This design was run with modified .lib files in place of the original ASAP7 PDK's. Gate delays, capacitances and power were changed (see the excerpt below), so these are not the results of the original ASAP7. The PDK's .lef, .gds and wire RC files are unchanged.

===== src/rtl/lock_pkg.sv =====
// -----------------------------------------------------------------------------
// lock_pkg
//   Definitions shared by the sequence-detector lock and the code sender:
//   the FSM state encodings of the sender, the factory unlock code and its
//   length, and a helper that sizes counters.
//   No ports (package).
// -----------------------------------------------------------------------------
package lock_pkg;

    // Number of symbols in the factory code.
    localparam int LOCK_CODE_LEN = 6;

    // Factory unlock code, sent MSB first: symbols 0,1,1,0,0,1.
    localparam logic [LOCK_CODE_LEN-1:0] DEFAULT_CODE = 6'b011001;

    // Sender FSM state encodings (3 bits, kept as plain constants so older
    // blocks that compare against raw codes stay compatible).
    typedef logic [2:0] sender_state_t;

    localparam sender_state_t ST_IDLE = 3'd0;
    localparam sender_state_t ST_LRST = 3'd1;
    localparam sender_state_t ST_SEND = 3'd2;
    localparam sender_state_t ST_GAP  = 3'd3;
    localparam sender_state_t ST_WAIT = 3'd4;
    localparam sender_state_t ST_DONE = 3'd5;
    localparam sender_state_t ST_FAIL = 3'd6;

    // Width of a counter sized as $clog2(n), never narrower than one bit.
    function automatic int cnt_width(input int n);
        return (n <= 1) ? 1 : $clog2(n);
    endfunction

endpackage : lock_pkg


===== src/rtl/lock_delay_timer.sv =====
// -----------------------------------------------------------------------------
// lock_delay_timer
//   Loadable down-counter used to time a fixed number of cycles. A load
//   copies value into the counter; otherwise it counts down and parks at 0.
//   expired is high while the counter reads 0, so loading value = N-1 marks
//   the N-th cycle after the load as the last one.
// Ports
//   clk      in   1      clock, posedge
//   reset    in   1      synchronous, active-high; clears the counter
//   load     in   1      reload the counter from value
//   value    in   WIDTH  reload value
//   expired  out  1      counter is at 0
// -----------------------------------------------------------------------------
module lock_delay_timer
    import lock_pkg::*;
#(
    parameter int WIDTH = 2
) (
    input  logic             clk,
    input  logic             reset,
    input  logic             load,
    input  logic [WIDTH-1:0] value,
    output logic             expired
);

    logic [WIDTH-1:0] count;

    // NOTE: registers are written with non-blocking assignments so every
    // flop samples the pre-edge value of its neighbours.
    always_ff @(posedge clk) begin
        if (reset) begin
            count <= '0;
        end else if (load) begin
            count <= value;
        end else if (count != '0) begin
            count <= count - WIDTH'(1);
        end
    end

    assign expired = (count == '0);

endmodule : lock_delay_timer


===== src/rtl/lock_code_sender.sv =====
// -----------------------------------------------------------------------------
// lock_code_sender
//   Transmit side of the lock keypad interface. On start it latches a code,
//   resets the lock, replays the code MSB first as one-cycle zero/one pulses
//   separated by GAP idle cycles, then waits up to UNLOCK_WAIT cycles for the
//   lock's unlock line. A timeout retries from the lock reset until
//   MAX_TRIES attempts have been made, after which fail is pulsed.
// Ports
//   clk         in   1         clock, posedge
//   reset       in   1         synchronous, active-high
//   start       in   1         begin transmission, sampled only in IDLE
//   code        in   CODE_LEN  code to send, latched when start is accepted
//   unlock      in   1         unlock feedback from the lock, used in WAIT only
//   zero        out  1         one-cycle pulse, symbol 0
//   one         out  1         one-cycle pulse, symbol 1
//   lock_reset  out  1         one-cycle pulse, returns the lock to its start
//   busy        out  1         attempt sequence in progress
//   done        out  1         one-cycle pulse, lock opened
//   fail        out  1         one-cycle pulse, all attempts used up
// -----------------------------------------------------------------------------
module lock_code_sender
    import lock_pkg::*;
#(
    parameter int CODE_LEN    = LOCK_CODE_LEN,
    parameter int GAP         = 2,
    parameter int UNLOCK_WAIT = 4,
    parameter int MAX_TRIES   = 3
) (
    input  logic                clk,
    input  logic                reset,
    input  logic                start,
    input  logic [CODE_LEN-1:0] code,
    input  logic                unlock,
    output logic                zero,
    output logic                one,
    output logic                lock_reset,
    output logic                busy,
    output logic                done,
    output logic                fail
);

    localparam int IDX_W  = cnt_width(CODE_LEN);
    localparam int GAP_W  = cnt_width(GAP + 1);
    localparam int WAIT_W = cnt_width(UNLOCK_WAIT + 1);
    localparam int TRY_W  = cnt_width(MAX_TRIES + 1);

    // Timers are loaded with N-1 so that they read 0 in the N-th cycle.
    localparam logic [GAP_W-1:0]  GAP_LOAD  = (GAP > 0) ? GAP_W'(GAP - 1) : '0;
    localparam logic [WAIT_W-1:0] WAIT_LOAD = WAIT_W'(UNLOCK_WAIT - 1);
    localparam logic [IDX_W-1:0]  IDX_LAST  = IDX_W'(CODE_LEN - 1);
    localparam logic [TRY_W-1:0]  TRY_MAX   = TRY_W'(MAX_TRIES);

    sender_state_t       state;
    sender_state_t       state_nxt;
    logic [CODE_LEN-1:0] code_q;      // code latched on start, reused on retries
    logic [CODE_LEN-1:0] shreg;       // per-attempt copy, MSB is the next symbol
    logic [CODE_LEN-1:0] shreg_nxt;
    logic [IDX_W-1:0]    idx_q;       // index of the symbol being sent
    logic [TRY_W-1:0]    try_cnt;     // attempt number, 1-based
    logic                gap_load;
    logic                gap_expired;
    logic                wait_load;
    logic                wait_expired;

    // -------------------------------------------------------------------------
    // Cycle timers
    // -------------------------------------------------------------------------
    lock_delay_timer #(
        .WIDTH (GAP_W)
    ) u_gap_timer (
        .clk     (clk),
        .reset   (reset),
        .load    (gap_load),
        .value   (GAP_LOAD),
        .expired (gap_expired)
    );

    lock_delay_timer #(
        .WIDTH (WAIT_W)
    ) u_wait_timer (
        .clk     (clk),
        .reset   (reset),
        .load    (wait_load),
        .value   (WAIT_LOAD),
        .expired (wait_expired)
    );

    // -------------------------------------------------------------------------
    // Next-state logic
    // -------------------------------------------------------------------------
    // NOTE: every signal assigned in always_comb gets a default first, so no
    // path through the case can leave it unassigned and infer a latch.
    always_comb begin
        state_nxt = state;
        case (state)
            ST_IDLE: begin
                if (start) begin
                    state_nxt = ST_LRST;
                end
            end
            ST_LRST: begin
                state_nxt = ST_SEND;
            end
            ST_SEND: begin
                if (idx_q == '0) begin
                    state_nxt = ST_WAIT;
                end else if (GAP == 0) begin
                    state_nxt = ST_SEND;
                end else begin
                    state_nxt = ST_GAP;
                end
            end
            ST_GAP: begin
                if (gap_expired) begin
                    state_nxt = ST_SEND;
                end
            end
            ST_WAIT: begin
                // A sampled unlock wins over a timeout in the same cycle.
                if (unlock) begin
                    state_nxt = ST_DONE;
                end else if (wait_expired) begin
                    state_nxt = (try_cnt < TRY_MAX) ? ST_LRST : ST_FAIL;
                end
            end
            ST_DONE, ST_FAIL: begin
                state_nxt = ST_IDLE;
            end
            default: begin
                state_nxt = ST_IDLE;
            end
        endcase
    end

    // The shift register is refilled from the latched code in LRST, so every
    // retry replays the full code, and it advances once per SEND cycle.
    always_comb begin
        case (state)
            ST_LRST: shreg_nxt = code_q;
            ST_SEND: shreg_nxt = shreg << 1;
            default: shreg_nxt = shreg;
        endcase
    end

    assign gap_load  = (state == ST_SEND) && (state_nxt == ST_GAP);
    assign wait_load = (state == ST_SEND) && (state_nxt == ST_WAIT);

    // -------------------------------------------------------------------------
    // State, counters and registered outputs
    // -------------------------------------------------------------------------
    // Outputs are decoded from the next state so that each pulse appears in
    // the same cycle the FSM occupies the matching state.
    always_ff @(posedge clk) begin
        if (reset) begin
            state      <= ST_IDLE;
            code_q     <= '0;
            shreg      <= '0;
            idx_q      <= '0;
            try_cnt    <= '0;
            zero       <= 1'b0;
            one        <= 1'b0;
            lock_reset <= 1'b0;
            busy       <= 1'b0;
            done       <= 1'b0;
            fail       <= 1'b0;
        end else begin
            state <= state_nxt;
            shreg <= shreg_nxt;

            if ((state == ST_IDLE) && start) begin
                code_q  <= code;
                try_cnt <= TRY_W'(1);
            end else if ((state == ST_WAIT) && (state_nxt == ST_LRST)) begin
                try_cnt <= try_cnt + TRY_W'(1);
            end

            if (state == ST_LRST) begin
                idx_q <= IDX_LAST;
            end else if ((state == ST_SEND) && (idx_q != '0)) begin
                idx_q <= idx_q - IDX_W'(1);
            end

            zero       <= (state_nxt == ST_SEND) && !shreg_nxt[CODE_LEN-1];
            one        <= (state_nxt == ST_SEND) &&  shreg_nxt[CODE_LEN-1];
            lock_reset <= (state_nxt == ST_LRST);
            busy       <= (state_nxt == ST_LRST) || (state_nxt == ST_SEND) ||
                          (state_nxt == ST_GAP)  || (state_nxt == ST_WAIT);
            done       <= (state_nxt == ST_DONE);
            fail       <= (state_nxt == ST_FAIL);
        end
    end

endmodule : lock_code_sender


===== config.mk =====
export PLATFORM = asap7
export DESIGN_NAME = lock_code_sender
export DESIGN_NICKNAME = d
export VERILOG_FILES = /design/src/rtl/lock_pkg.sv /design/src/rtl/lock_delay_timer.sv /design/src/rtl/lock_code_sender.sv
export SDC_FILE = /design/constraint.sdc
export NUM_CORES = 1
export LEC_CHECK = 0
export BC_NLDM_LIB_FILES = /design/modified/asap7sc7p5t_AO_RVT_FF_nldm_211120.lib /design/modified/asap7sc7p5t_INVBUF_RVT_FF_nldm_220122.lib /design/modified/asap7sc7p5t_OA_RVT_FF_nldm_211120.lib /design/modified/asap7sc7p5t_SIMPLE_RVT_FF_nldm_211120.lib /design/modified/asap7sc7p5t_SEQ_RVT_FF_nldm_220123.lib
export BUFFER_PORTS_ARGS = -buffer_cell BUFx3_ASAP7_75t_R
export CELL_PAD_IN_SITES_DETAIL_PLACEMENT = 0
export CELL_PAD_IN_SITES_GLOBAL_PLACEMENT = 1
export CORE_MARGIN = 1.2
export CORE_UTILIZATION = 50
export CORNER = BC
export DETAILED_ROUTE_END_ITERATION = 8
export PLACE_DENSITY = 0.92
export SETUP_SLACK_MARGIN = 15.0
export SLEW_MARGIN = 10
export SYNTH_ARGS = -nofsm -noshare
export SYNTH_HDL_FRONTEND = slang
export SYNTH_SLANG_ARGS = --single-unit

===== constraint.sdc =====
# times in ps, capacitances in fF
create_clock -name clk -period 280 [get_ports clk]
set_clock_uncertainty 15 [all_clocks]
set_input_delay 70 -clock clk [delete_from_list [all_inputs] [get_ports clk]]
set_output_delay 70 -clock clk [all_outputs]
set_load 2 [all_outputs]

===== asap7_excerpts/config.mk =====
# Some lines of asap7/config.mk
# The design's config.mk overrides what is set with ?=.
export DONT_USE_CELLS          = *x1p*_ASAP7* *xp*_ASAP7*
export DONT_USE_CELLS          += SDF* ICG*
export PLACE_DENSITY ?= 0.60
export MIN_ROUTING_LAYER       ?= M2
export MIN_CLK_ROUTING_LAYER   ?= M4
export MAX_ROUTING_LAYER       ?= M7

===== asap7_excerpts/tech.lef =====
# Some lines of asap7/lef/asap7_tech_1x_201209.lef
LAYER M2
  TYPE ROUTING ;
  DIRECTION HORIZONTAL ;
  WIDTH 0.018 ;
  PITCH 0.045 0.036 ;
END M2
LAYER M3
  TYPE ROUTING ;
  DIRECTION VERTICAL ;
  PITCH 0.036 ;
  WIDTH 0.018 ;
END M3
LAYER M4
  TYPE ROUTING ;
  DIRECTION HORIZONTAL ;
  PITCH 0.048 ;
  WIDTH 0.024 ;
END M4
LAYER M5
  TYPE ROUTING ;
  DIRECTION VERTICAL ;
  PITCH 0.048 ;
  WIDTH 0.024 ;
END M5
LAYER M6
  TYPE ROUTING ;
  DIRECTION HORIZONTAL ;
  PITCH 0.064 ;
  WIDTH 0.032 ;
END M6
LAYER M7
  TYPE ROUTING ;
  DIRECTION VERTICAL ;
  PITCH 0.064 ;
  WIDTH 0.032 ;
  TYPE ROUTING ;
  DIRECTION VERTICAL ;
END M7
# Some lines of asap7/lef/asap7sc7p5t_28_R_1x_220121a.lef
SITE asap7sc7p5t
  CLASS CORE ;
  SIZE 0.054 BY 0.270 ;
END asap7sc7p5t

===== asap7_excerpts/setRC.tcl =====
# Some lines of asap7/setRC.tcl
# kohm/um and fF/um, for estimates until the routed wires are extracted.
set_layer_rc -layer M2 -resistance 4.62311E-02 -capacitance 1.84542E-01
set_layer_rc -layer M3 -resistance 3.63251E-02 -capacitance 1.53955E-01
set_layer_rc -layer M4 -resistance 2.03083E-02 -capacitance 1.89434E-01
set_layer_rc -layer M5 -resistance 1.93005E-02 -capacitance 1.71593E-01
set_layer_rc -layer M6 -resistance 1.18619E-02 -capacitance 1.76146E-01
set_layer_rc -layer M7 -resistance 1.25311E-02 -capacitance 1.47030E-01
set_wire_rc -signal -resistance 3.23151E-02 -capacitance 1.73323E-01
set_wire_rc -clock -resistance 5.13971E-02 -capacitance 1.44549E-01

===== asap7_excerpts/modified/cells.lib =====
/* modified .lib: these are not the original PDK's values */
/* An excerpt, not the whole library; the values are the modified ones that the flow read. Cells:
   for some kinds of gate, the type with the most instances after synthesis. Some cells of the worst
   setup path after layout are included. Delay tables are given for some arcs of that path, cut to
   the rows and columns near its slews and loads. The other tables are samples, cut to their first
   index points. All files have the units and conditions of the first. Other cells, attributes and
   tables are omitted. */
/* /design/modified/asap7sc7p5t_AO_RVT_FF_nldm_211120.lib (modified) */
library (asap7sc7p5t_AO_RVT_FF_nldm_211120) {
  delay_model : table_lookup;
  capacitive_load_unit (1,ff);
  leakage_power_unit : "1pW";
  time_unit : "1ps";
  voltage_unit : "1V";
  input_threshold_pct_fall : 50;
  input_threshold_pct_rise : 50;
  nom_voltage : 0.77;
  output_threshold_pct_fall : 50;
  output_threshold_pct_rise : 50;
  slew_lower_threshold_pct_fall : 10;
  slew_lower_threshold_pct_rise : 10;
  slew_upper_threshold_pct_fall : 90;
  slew_upper_threshold_pct_rise : 90;
  lu_table_template (delay_template_7x7_x1) {
    variable_1 : input_net_transition;
    variable_2 : total_output_net_capacitance;
  }
  cell (AOI211x1_ASAP7_75t_R) {
    area : 0.17496;
    leakage_power () {
      value : 61.7593;
    }
    pin (Y) {
      direction : output;
      function : "(!A1 * !B * !C) + (!A2 * !B * !C)";
      timing () {
        related_pin : "A1";
        timing_sense : negative_unate;
        timing_type : combinational;
        cell_rise (delay_template_7x7_x1) {
          index_1 ("5, 10");
          index_2 ("0.72, 1.44");
          values ( \
            "7.12372, 9.16275", \
            "7.90128, 9.94967" \
          );
        }
      }
    }
    pin (A1) {
      direction : input;
      capacitance : 0.705143;
    }
    pin (A2) {
      direction : input;
      capacitance : 0.76769;
    }
    pin (B) {
      direction : input;
      capacitance : 0.750806;
    }
    pin (C) {
      direction : input;
      capacitance : 0.815954;
    }
  }
}
/* /design/modified/asap7sc7p5t_INVBUF_RVT_FF_nldm_220122.lib (modified) */
library (asap7sc7p5t_INVBUF_RVT_FF_nldm_211120) {
  lu_table_template (delay_template_7x7_x1) {
    variable_1 : input_net_transition;
    variable_2 : total_output_net_capacitance;
  }
  cell (BUFx2_ASAP7_75t_R) {
    area : 0.0729;
    leakage_power () {
      value : 161.78;
    }
    pin (Y) {
      direction : output;
      function : "A";
    }
    pin (A) {
      direction : input;
      capacitance : 0.467404;
    }
  }
  cell (BUFx3_ASAP7_75t_R) {
    area : 0.08748;
    pin (Y) {
      direction : output;
      function : "A";
      timing () {
        related_pin : "A";
        timing_sense : positive_unate;
        timing_type : combinational;
        cell_fall (delay_template_7x7_x1) {
          index_1 ("5, 10");
          index_2 ("1.44, 2.88");
          values ( \
            "13.8798, 15.7157", \
            "15.7197, 17.5569" \
          );
        }
      }
    }
    pin (A) {
      direction : input;
      capacitance : 0.561746;
    }
  }
  cell (INVx1_ASAP7_75t_R) {
    area : 0.04374;
    leakage_power () {
      value : 53.8167;
    }
    pin (Y) {
      direction : output;
      function : "!A";
      timing () {
        related_pin : "A";
        timing_sense : negative_unate;
        timing_type : combinational;
        cell_rise (delay_template_7x7_x1) {
          index_1 ("5, 10, 20");
          index_2 ("0.72, 1.44, 2.88");
          values ( \
            "4.22141, 5.82654, 8.96965", \
            "5.42272, 7.19338, 10.3223", \
            "7.1228, 9.47477, 13.1809" \
          );
        }
      }
    }
    pin (A) {
      direction : input;
      capacitance : 0.731576;
    }
  }
}
/* /design/modified/asap7sc7p5t_OA_RVT_FF_nldm_211120.lib (modified) */
library (asap7sc7p5t_OA_RVT_FF_nldm_211120) {
  lu_table_template (delay_template_7x7_x1) {
    variable_1 : input_net_transition;
    variable_2 : total_output_net_capacitance;
  }
  power_lut_template (power_template_7x7_x1) {
    variable_1 : input_transition_time;
    variable_2 : total_output_net_capacitance;
  }
  cell (OA21x2_ASAP7_75t_R) {
    area : 0.10206;
    leakage_power () {
      value : 226.131;
    }
    pin (Y) {
      direction : output;
      function : "(A1 * B) + (A2 * B)";
      timing () {
        related_pin : "A1";
        timing_sense : positive_unate;
        timing_type : combinational;
        cell_rise (delay_template_7x7_x1) {
          index_1 ("5, 10");
          index_2 ("1.44, 2.88");
          values ( \
            "13.0975, 15.2166", \
            "14.3213, 16.441" \
          );
        }
      }
      internal_power () {
        related_pin : "B";
        when : "(!A1 * A2)";
        rise_power (power_template_7x7_x1) {
          index_1 ("5, 10");
          index_2 ("1.44, 2.88, 5.76");
          values ( \
            "0.218889, 0.229019, 0.240307", \
            "0.212941, 0.222399, 0.234286" \
          );
        }
      }
    }
    pin (A1) {
      direction : input;
      capacitance : 0.451401;
    }
    pin (A2) {
      direction : input;
      capacitance : 0.473398;
    }
    pin (B) {
      direction : input;
      capacitance : 0.464514;
    }
  }
}
/* /design/modified/asap7sc7p5t_SIMPLE_RVT_FF_nldm_211120.lib (modified) */
library (asap7sc7p5t_SIMPLE_RVT_FF_nldm_250407) {
  lu_table_template (delay_template_7x7) {
    variable_1 : input_net_transition;
    variable_2 : total_output_net_capacitance;
  }
  power_lut_template (power_template_7x7) {
    variable_1 : input_transition_time;
    variable_2 : total_output_net_capacitance;
  }
  cell (AND2x2_ASAP7_75t_R) {
    area : 0.08748;
    cell_leakage_power : 117.892;
    leakage_power () {
      value : 117.892;
    }
    pin (Y) {
      direction : output;
      function : "(A * B)";
    }
    pin (A) {
      direction : input;
      capacitance : 0.486353;
    }
    pin (B) {
      direction : input;
      capacitance : 0.496229;
    }
  }
  cell (AND4x1_ASAP7_75t_R) {
    area : 0.10206;
    pin (Y) {
      direction : output;
      function : "(A * B * C * D)";
      timing () {
        related_pin : "C";
        timing_sense : positive_unate;
        timing_type : combinational;
        cell_rise (delay_template_7x7) {
          index_1 ("10, 20, 40");
          index_2 ("0.72, 1.44");
          values ( \
            "26.5956, 30.0903", \
            "28.3338, 31.8196", \
            "30.9941, 34.5917" \
          );
        }
      }
    }
    pin (A) {
      direction : input;
      capacitance : 0.565527;
    }
    pin (B) {
      direction : input;
      capacitance : 0.527919;
    }
    pin (C) {
      direction : input;
      capacitance : 0.526415;
    }
    pin (D) {
      direction : input;
      capacitance : 0.541848;
    }
  }
  cell (NAND2x1_ASAP7_75t_R) {
    area : 0.08748;
    cell_leakage_power : 103.692;
    leakage_power () {
      value : 103.692;
    }
    pin (Y) {
      direction : output;
      function : "(!A) + (!B)";
      timing () {
        related_pin : "B";
        timing_sense : negative_unate;
        timing_type : combinational;
        cell_rise (delay_template_7x7) {
          index_1 ("20, 40");
          index_2 ("1.44, 2.88");
          values ( \
            "8.6028, 11.5674", \
            "11.3833, 15.2753" \
          );
        }
      }
      internal_power () {
        related_pin : "B";
        rise_power (power_template_7x7) {
          index_1 ("5, 10");
          index_2 ("0.72, 1.44");
          values ( \
            "0.199424, 0.218035", \
            "0.181886, 0.198033" \
          );
        }
      }
    }
    pin (A) {
      direction : input;
      capacitance : 1.02503;
    }
    pin (B) {
      direction : input;
      capacitance : 1.02652;
    }
  }
  cell (NOR2x1_ASAP7_75t_R) {
    area : 0.08748;
    cell_leakage_power : 50.4602;
    leakage_power () {
      value : 50.4602;
    }
    pin (Y) {
      direction : output;
      function : "(!A * !B)";
      timing () {
        related_pin : "A";
        timing_sense : negative_unate;
        timing_type : combinational;
        cell_rise (delay_template_7x7) {
          index_1 ("5, 10");
          index_2 ("0.72, 1.44");
          values ( \
            "5.62883, 7.19599", \
            "6.63989, 8.25707" \
          );
        }
      }
    }
    pin (A) {
      direction : input;
      capacitance : 0.99139;
    }
    pin (B) {
      direction : input;
      capacitance : 1.00481;
    }
  }
  cell (OR3x1_ASAP7_75t_R) {
    area : 0.08748;
    cell_leakage_power : 98.289;
    leakage_power () {
      value : 98.289;
    }
    pin (Y) {
      direction : output;
      function : "(A) + (B) + (C)";
    }
    pin (A) {
      direction : input;
      capacitance : 0.464123;
    }
    pin (B) {
      direction : input;
      capacitance : 0.435363;
    }
    pin (C) {
      direction : input;
      capacitance : 0.45885;
    }
  }
  cell (OR5x1_ASAP7_75t_R) {
    area : 0.11664;
    pin (Y) {
      direction : output;
      function : "(A) + (B) + (C) + (D) + (E)";
      timing () {
        related_pin : "D";
        timing_sense : positive_unate;
        timing_type : combinational;
        cell_fall (delay_template_7x7) {
          index_1 ("5, 10");
          index_2 ("1.44, 2.88");
          values ( \
            "35.5578, 40.9211", \
            "36.5304, 41.88" \
          );
        }
      }
    }
    pin (A) {
      direction : input;
      capacitance : 0.402811;
    }
    pin (B) {
      direction : input;
      capacitance : 0.370959;
    }
    pin (C) {
      direction : input;
      capacitance : 0.369537;
    }
    pin (D) {
      direction : input;
      capacitance : 0.369825;
    }
    pin (E) {
      direction : input;
      capacitance : 0.398771;
    }
  }
  cell (XOR2x2_ASAP7_75t_R) {
    area : 0.16038;
    cell_leakage_power : 184.532;
    leakage_power () {
      value : 184.532;
    }
    pin (Y) {
      direction : output;
      function : "(A * !B) + (!A * B)";
      timing () {
        related_pin : "A";
        timing_sense : non_unate;
        timing_type : combinational;
        cell_rise (delay_template_7x7) {
          index_1 ("5, 10, 20");
          index_2 ("1.44, 2.88, 5.76");
          values ( \
            "27.2262, 30.2733, 35.4604", \
            "28.9557, 32.0076, 37.1937", \
            "31.9635, 35.018, 40.2072" \
          );
        }
      }
    }
    pin (A) {
      direction : input;
      capacitance : 0.826536;
    }
    pin (B) {
      direction : input;
      capacitance : 0.897844;
    }
  }
}
/* /design/modified/asap7sc7p5t_SEQ_RVT_FF_nldm_220123.lib (modified) */
library (asap7sc7p5t_SEQ_RVT_FF_nldm_220123) {
  lu_table_template (delay_template_7x7) {
    variable_1 : input_net_transition;
    variable_2 : total_output_net_capacitance;
  }
  power_lut_template (passive_power_template_7x1) {
    variable_1 : input_transition_time;
  }
  cell (DFFHQNx1_ASAP7_75t_R) {
    area : 0.2916;
    leakage_power () {
      value : 220.019;
    }
    pin (QN) {
      direction : output;
      function : "IQN";
      timing () {
        related_pin : "CLK";
        timing_sense : non_unate;
        timing_type : rising_edge;
        cell_rise (delay_template_7x7) {
          index_1 ("5, 10");
          index_2 ("0.72, 1.44, 2.88");
          values ( \
            "25.3162, 27.8147, 31.8997", \
            "26.4959, 28.9645, 33.0541" \
          );
        }
      }
    }
    pin (CLK) {
      direction : input;
      capacitance : 0.438488;
      internal_power () {
        when : "(!D * !QN)";
        fall_power (passive_power_template_7x1) {
          index_1 ("5, 10, 20");
          values ( \
            "0.58395, 0.579237, 0.575042" \
          );
        }
      }
    }
    pin (D) {
      direction : input;
      capacitance : 0.521934;
    }
    ff (IQN,IQNN) {
      clocked_on : "CLK";
      next_state : "!D";
    }
  }
}

The following results are with the modified .lib, not the original.
# Yosys cells after proc, flatten, opt, wreduce, memory -nomap -nowiden
# Cells that the tools add are included.
[word_totals] regBits=31 latchBits=0 ram_bits=0 mem_bits_ro=0 inputBits=10 elab_cells=76 n_memories=0
[op_classes] add_sub_neg=4 n_mul=0 div_mod_pow=0 magnitude_cmp=1 eq_ne=10 shifts=0 n_mux=16 bitwise_logic=0 reduce_logical=27
[ops] op="$mux W3" n=8
[ops] op="$pmux W3 S5" n=1
[ops] op="$eq A3 B2 Y1 const B" n=4
[ops] op="$eq A3 B3 Y1 const B" n=4
[ops] op="$pmux W6 S2" n=1
[ops] op="$reduce_bool A2 Y1" n=6
[ops] op="$logic_not A3 Y1" n=3
[ops] op="$reduce_or A2 Y1" n=4
[ops] op="$logic_and A1 B1 Y1" n=7
[ops] op="$eq A3 B1 Y1 const B" n=2
[ops] op="$reduce_bool A3 Y1" n=2
[ops] op="$sub A3 B1 Y3 const B" n=2
[ops] op="$mux W1" n=4
[ops] op="$mux W2" n=2
[ops] op="$logic_or A1 B1 Y1" n=3
[ops] op="$add A2 B1 Y2 const B" n=1
[ops] op="$logic_not A2 Y1" n=1
[ops] op="$lt A2 B2 Y1 const B" n=1
[ops] op="$sub A2 B1 Y2 const B" n=1
[ops] op="$logic_not A1 Y1" n=1

# Longest topological paths before layout
[logic_depth] ltp_word=9 mapped_depth=7

# Modules after synthesis
# From an unflattened synthesis, not the netlist that was laid out.
[hier_totals] cells_unflattened=165 area_unflattened_um2=21.564
[modules_own_cells] module="lock_code_sender" instances=1 cells_each=137 area_each_um2=18.006 seq_area_each_um2=7.582
[modules_own_cells] module="lock_delay_timer at u_wait_timer" instances=1 cells_each=18 area_each_um2=2.260 seq_area_each_um2=0.875
[modules_own_cells] module="lock_delay_timer at u_gap_timer" instances=1 cells_each=10 area_each_um2=1.298 seq_area_each_um2=0.583

# Least setup slack after synthesis
# Ideal clock, no wire load.
[synth_timing] path_type="input port to flip-flop" startpoint="in unlock" endpoint="reg zero" setup_ps=11.1 arrival_ps=194.9 required_ps=253.9 setup_slack_ps=59.0 stages=6 path_buffers=1 cell_sequence="OR3x1 -> OR5x1 -> NAND2x1 -> AND4x1 -> OA211x2 -> BUFx6f"
[synth_between] elab_chain_len=4
[synth_lines] item="from (decl)" line_no="lock_code_sender.sv:33" text="input logic unlock,"
[synth_lines] item="$mux W3" line_no="lock_code_sender.sv:120" text="if (unlock) begin"
[synth_lines] item="$pmux W3 S5" line_no="lock_code_sender.sv:95" text="case (state)"
[synth_lines] item="$eq A3 B2 Y1" line_no="lock_code_sender.sv:183" text="zero <= (state_nxt == ST_SEND) && !shreg_nxt[CODE_LEN-1];"
[synth_lines] item="$logic_and A1 B1 Y1" line_no="lock_code_sender.sv:183"
[synth_lines] item="to (signal assigned)" line_no="lock_code_sender.sv:183"
[synth_lines] item="to (decl)" line_no="lock_code_sender.sv:34" text="output logic zero,"
# No other way between the ends.
# A chain may end at the register's enable or synchronous reset.

# Worst setup path after layout
[layout_timing] startpoint="in unlock" endpoint="reg one"
[layout_between] elab_chain_len=4
[layout_lines] item="$mux W3" line_no="lock_code_sender.sv:120"
[layout_lines] item="$pmux W3 S5" line_no="lock_code_sender.sv:95"
[layout_lines] item="$eq A3 B2 Y1" line_no="lock_code_sender.sv:184" text="one <= (state_nxt == ST_SEND) && shreg_nxt[CODE_LEN-1];"
[layout_lines] item="$logic_and A1 B1 Y1" line_no="lock_code_sender.sv:184"
[layout_lines] item="to (signal assigned)" line_no="lock_code_sender.sv:184"
[layout_lines] item="to (decl)" line_no="lock_code_sender.sv:35" text="output logic one,"
# No other way between the ends.

# Use of the excerpt's cells after synthesis
[synth_cells_by_type] cell="DFFHQNx1" n=31 area_um2=9.040
[synth_cells_by_type] cell="INVx1" n=17 area_um2=0.744
[synth_cells_by_type] cell="OA21x2" n=11 area_um2=1.123
[synth_cells_by_type] cell="NAND2x1" n=11 area_um2=0.962
[synth_cells_by_type] cell="NOR2x1" n=11 area_um2=0.962
[synth_cells_by_type] cell="BUFx2" n=9 area_um2=0.656
[synth_cells_by_type] cell="AND2x2" n=8 area_um2=0.700
[synth_cells_by_type] cell="OR3x1" n=6 area_um2=0.525
[synth_cells_by_type] cell="AND4x1" n=5 area_um2=0.510
[synth_cells_by_type] cell="AOI211x1" n=3 area_um2=0.525
[synth_cells_by_type] cell="XOR2x2" n=1 area_um2=0.160
[synth_cells_by_type] cell="OR5x1" n=1 area_um2=0.117
[synth_cells_by_type] cell="BUFx3" n=1 area_um2=0.087
[synth_cells_by_type] cell="types not in the excerpt (15)" n=44 area_um2=5.234
[synth_cells_by_type] cell="all cells" n=159 area_um2=21.345

# Worst setup path after layout, arc by arc
# Extracted parasitics: loads include the wires, and delays are computed at the effective capacitance, not at the whole load.
[layout_path_start] path_type="input port to flip-flop" input_arrival_ps=70.0
[layout_path_arcs] cell="BUFx3" arc="A to Y" edge_in_out="fall to fall" wire_delay_in_ps=0.1 in_slew_ps=0.2 load_fF=1.94 arc_delay_ps=12.7
[layout_path_arcs] cell="OR3x1" arc="C to Y" edge_in_out="fall to fall" wire_delay_in_ps=0.2 in_slew_ps=7.6 load_fF=0.45 arc_delay_ps=20.0
[layout_path_arcs] cell="OR5x1" arc="D to Y" edge_in_out="fall to fall" wire_delay_in_ps=0.0 in_slew_ps=7.5 load_fF=2.87 arc_delay_ps=41.2
[layout_path_arcs] cell="NAND2x1" arc="B to Y" edge_in_out="fall to rise" wire_delay_in_ps=0.2 in_slew_ps=24.1 load_fF=2.29 arc_delay_ps=11.0
[layout_path_arcs] cell="AND4x1" arc="C to Y" edge_in_out="rise to rise" wire_delay_in_ps=0.2 in_slew_ps=13.5 load_fF=1.06 arc_delay_ps=28.8
[layout_path_arcs] cell="AND2x2" arc="B to Y" edge_in_out="rise to rise" wire_delay_in_ps=0.1 in_slew_ps=15.8 load_fF=0.58 arc_delay_ps=19.4
[layout_path_end] arrival_ps=203.9 required_ps=298.0 setup_slack_ps=94.1

The following results are with the modified .lib, not the original.
==> flow_results.xml <==
<?xml version="1.0" encoding="UTF-8"?>
<metrics>
  <group name="run_status">
    <metric name="outcome" unit="">complete, no violations</metric>
  </group>
  <group name="detailed_routing">
    <metric name="final_antenna_net_count" unit="">0</metric>
    <metric name="routed_wirelength_normalized_by_instance_count" unit="um">1.53</metric>
    <metric name="dr.pass1.iters" unit="">2</metric>
    <metric name="drt_drc_violations_left" unit="">0</metric>
    <metric name="detailed_route_vias_per_instance" unit="">6.31</metric>
    <metric name="wl_final" unit="um">327</metric>
    <metric name="initialDrtViolationCount" unit="">39</metric>
    <metric name="via_count" unit="">1350</metric>
  </group>
  <group name="synthesis">
    <metric name="synthesis.instances" unit="">159</metric>
    <metric name="synth.cells.most_frequent" unit="">DFFHQNx1 (31), INVx1 (17), NAND2x1 (11), NOR2x1 (11), OA21x2 (11)</metric>
    <metric name="synthDominantCellAreaShare" unit="%">42.3</metric>
    <metric name="synthFlopType" unit="">DFFHQNx1</metric>
    <metric name="synth_seq_cells" unit="">31</metric>
    <metric name="syn-mean-instance-area" unit="um2">0.134</metric>
    <metric name="synth.cell_area" unit="um2">21.3</metric>
    <metric name="yosys.cell_types.count" unit="">28</metric>
    <metric name="synth_top_cell_by_area" unit="">DFFHQNx1</metric>
    <metric name="synth-warning-count" unit="">1</metric>
    <metric name="most_frequent_cell_after_synthesis" unit="">DFFHQNx1</metric>
    <metric name="synth_nets" unit="">169</metric>
    <metric name="synth-async-reset-ratio" unit="%">0</metric>
    <metric name="synth_seq_area_share" unit="%">42.3</metric>
    <metric name="ys_top_cells_by_area" unit="">DFFHQNx1 (42%), OA21x2 (5.3%), OA211x2 (4.9%), NAND2x1 (4.5%), NOR2x1 (4.5%)</metric>
  </group>
  <group name="critical_path">
    <metric name="timing.reg2reg.worst_path_depth" unit="">5</metric>
    <metric name="reg2reg_setup_slack" unit="ps">100</metric>
    <metric name="timing.critical_path.to_type" unit="">flip-flop</metric>
    <metric name="worstPathRequired" unit="ps">298</metric>
    <metric name="crit_type" unit="">in -&gt; reg</metric>
    <metric name="element_type_at_the_critical_path_start" unit="">primary input</metric>
    <metric name="critPathMaxFanout" unit="">4</metric>
    <metric name="end_of_the_worst_register_to_register_path" unit="">idx_q[1]</metric>
    <metric name="critical_path_arrival" unit="ps">204</metric>
    <metric name="critical_path.reg2reg.startpoint" unit="">state[1]</metric>
  </group>
  <group name="flow_run">
    <metric name="number_of_max_capacitance_violations_reported" unit="">0</metric>
  </group>
  <group name="floorplanning">
    <metric name="num_rows" unit="">23</metric>
    <metric name="design.portCount" unit="">16</metric>
    <metric name="die_width" unit="um">8.93</metric>
    <metric name="floorplan.die.height" unit="um">8.93</metric>
    <metric name="core" unit="um2">40.2</metric>
    <metric name="dieArea" unit="um2">79.8</metric>
    <metric name="initial_core_utilization" unit="%">53.0</metric>
  </group>
  <group name="global_route">
    <metric name="grt_first_pass_wirelength" unit="um">548</metric>
    <metric name="gr-usage-all-layers" unit="%">5.44</metric>
    <metric name="grt.overflow.total" unit="">0</metric>
    <metric name="largest_net_degree_at_the_start_of_global_routing" unit="">18</metric>
    <metric name="first_global_vias" unit="">1257</metric>
  </group>
  <group name="timing">
    <metric name="timing.slew.headroom" unit="%">78.0</metric>
    <metric name="tns" unit="ps">0</metric>
    <metric name="hold_viol_final" unit="">0</metric>
    <metric name="worst_slew_pin_slew" unit="ps">70.5</metric>
    <metric name="setup_viol" unit="">0</metric>
    <metric name="post-route-period-util" unit="%">66.4</metric>
    <metric name="grt_setup_unrepaired" unit="">no</metric>
    <metric name="clock.fmax" unit="GHz">5.38</metric>
    <metric name="maxSlewViolCount" unit="">0</metric>
    <metric name="shortest_clock_period_the_worst_path_allows_after_layout" unit="ps">186</metric>
  </group>
  <group name="clocking">
    <metric name="cts.path.max_buffers" unit="">2</metric>
    <metric name="worstSkewPairLatency" unit="ps">39</metric>
    <metric name="cts_resized" unit="">0</metric>
    <metric name="postCtsSetupRepairBufs" unit="">0</metric>
    <metric name="cts_tree" unit="">built</metric>
    <metric name="numCtsBuffers" unit="">5</metric>
    <metric name="htree_levels" unit="">2</metric>
    <metric name="clk_pin_slew_worst_paths" unit="ps">21</metric>
    <metric name="cts-root-buf" unit="">BUFx2</metric>
    <metric name="cts_sinks" unit="">31</metric>
    <metric name="cts_hold_repair.buffers" unit="">0</metric>
  </group>
  <group name="worst_hold_path">
    <metric name="min-delay-path-class" unit="">reg -&gt; reg</metric>
    <metric name="hold_worst_path_end" unit="">try_cnt[1]</metric>
    <metric name="hold-path-cell-count" unit="">1</metric>
    <metric name="min-delay-start" unit="">try_cnt[1]</metric>
  </group>
  <group name="place">
    <metric name="port_buffers" unit="">15</metric>
    <metric name="post-dp-hpwl" unit="um">242</metric>
    <metric name="placed_cells" unit="">206</metric>
    <metric name="gpl.final_weighted_congestion" unit="">0.492</metric>
  </group>
  <group name="layout">
    <metric name="final_util" unit="%">57.8</metric>
    <metric name="final_nets" unit="">177</metric>
    <metric name="drive_gt1_share" unit="%">37.5</metric>
    <metric name="finish.cell_count_without_fillers" unit="">214</metric>
    <metric name="area.growth.synth_to_final" unit="%">8.95</metric>
    <metric name="num_antenna_cells" unit="">0</metric>
  </group>
  <group name="power">
    <metric name="power.density" unit="nW/um2">13200</metric>
    <metric name="vdd_drop_max" unit="uV">3330</metric>
    <metric name="p_leak" unit="uW">0.0214</metric>
  </group>
</metrics>
[cells by family after synthesis]
kind of cell / Yosys count / share of synthesized area, %
buffers and inverters: 31 / 9.56
AO/OA/AOI/OAI: 38 / 21.9
flip-flops: 31 / 42.3
XOR/XNOR: 1 / 0.751
AND/OR/NAND/NOR: 58 / 25.4
[flip-flops by register name (all words and copies together) (netlist names)]
signal,flops
state,3
lock_reset,1
u_gap_timer.count,2
one,1
busy,1
idx_q,3
code_q,6
zero,1
try_cnt,2
shreg,6
done,1
fail,1
u_wait_timer.count,3
[worst max path at each step]
stage	from	slack, ps	cells past startpoint	endpoint
floorplan	unlock	59	6	zero
global placement	unlock	52	6	one
detailed placement	unlock	50	6	one
CTS	unlock	96	6	one
global route	state[1]	94	5	idx_q[1]
finish	unlock	94	6	one
[area by class of cell]
class	count	area (um2)
inverters	17	0.744
clock buffers	6	0.437
fillers	226	17.0
repair buffers	15	1.31
well taps	46	1.34
flip-flops and latches	31	9.04
multi-input cells	97	10.3
clock inverters	2	0.117
[worst max-delay path, cell delays in order]
cell and delay (ps):
BUFx3 13, OR3x1 20, OR5x1 41, NAND2x1 11, AND4x1 29, AND2x2 19
[metrics by stage]
stage	hold WS, ps	cell area, um2	total power (uW)	setup slack [ps]
after floorplan	12.6	21.3	236	59.0
after global placement	14.4	22.7	240	52.2
after detailed placement	14.0	22.7	241	50.0
after CTS	14.6	23.3	309	95.6
after global routing	15.7	23.3	319	93.5
final	14.6	23.3	307	94.1
[report_power, final]
group | leakage (uW) | switching, uW | internal (uW)
combinational | 0.0134 | 37.0 | 36.7
clock | 0.000593 | 49.9 | 21.4
sequential | 0.00739 | 12.9 | 150
total | 0.0214 | 99.7 | 208
[cells in the final DEF (no fill, tap or decap), drive strengths merged]
master	count
OA21	11
NOR2	11
AOI211	3
AND4	5
AND2	8
BUF	21
NAND2	12
OR2	4
AO221	1
AND3	6
INV	19
AO31	1
OA211	9
OR4	3
XOR2	1
OR3	6
AOI21	1
AO21	3
OAI21	3
OR5	1
DFFHQN	31
NAND3	2
OAI22	1
OA22	5
[per-layer routing]
layer	wire, um	GRT usage [%]
M2	128	11.4
M5	16	2.55
M4	26	2.40
M3	156	10.4
M6	0	0
M7	0	0
No activity file was read; power rests on OpenSTA's default activity.
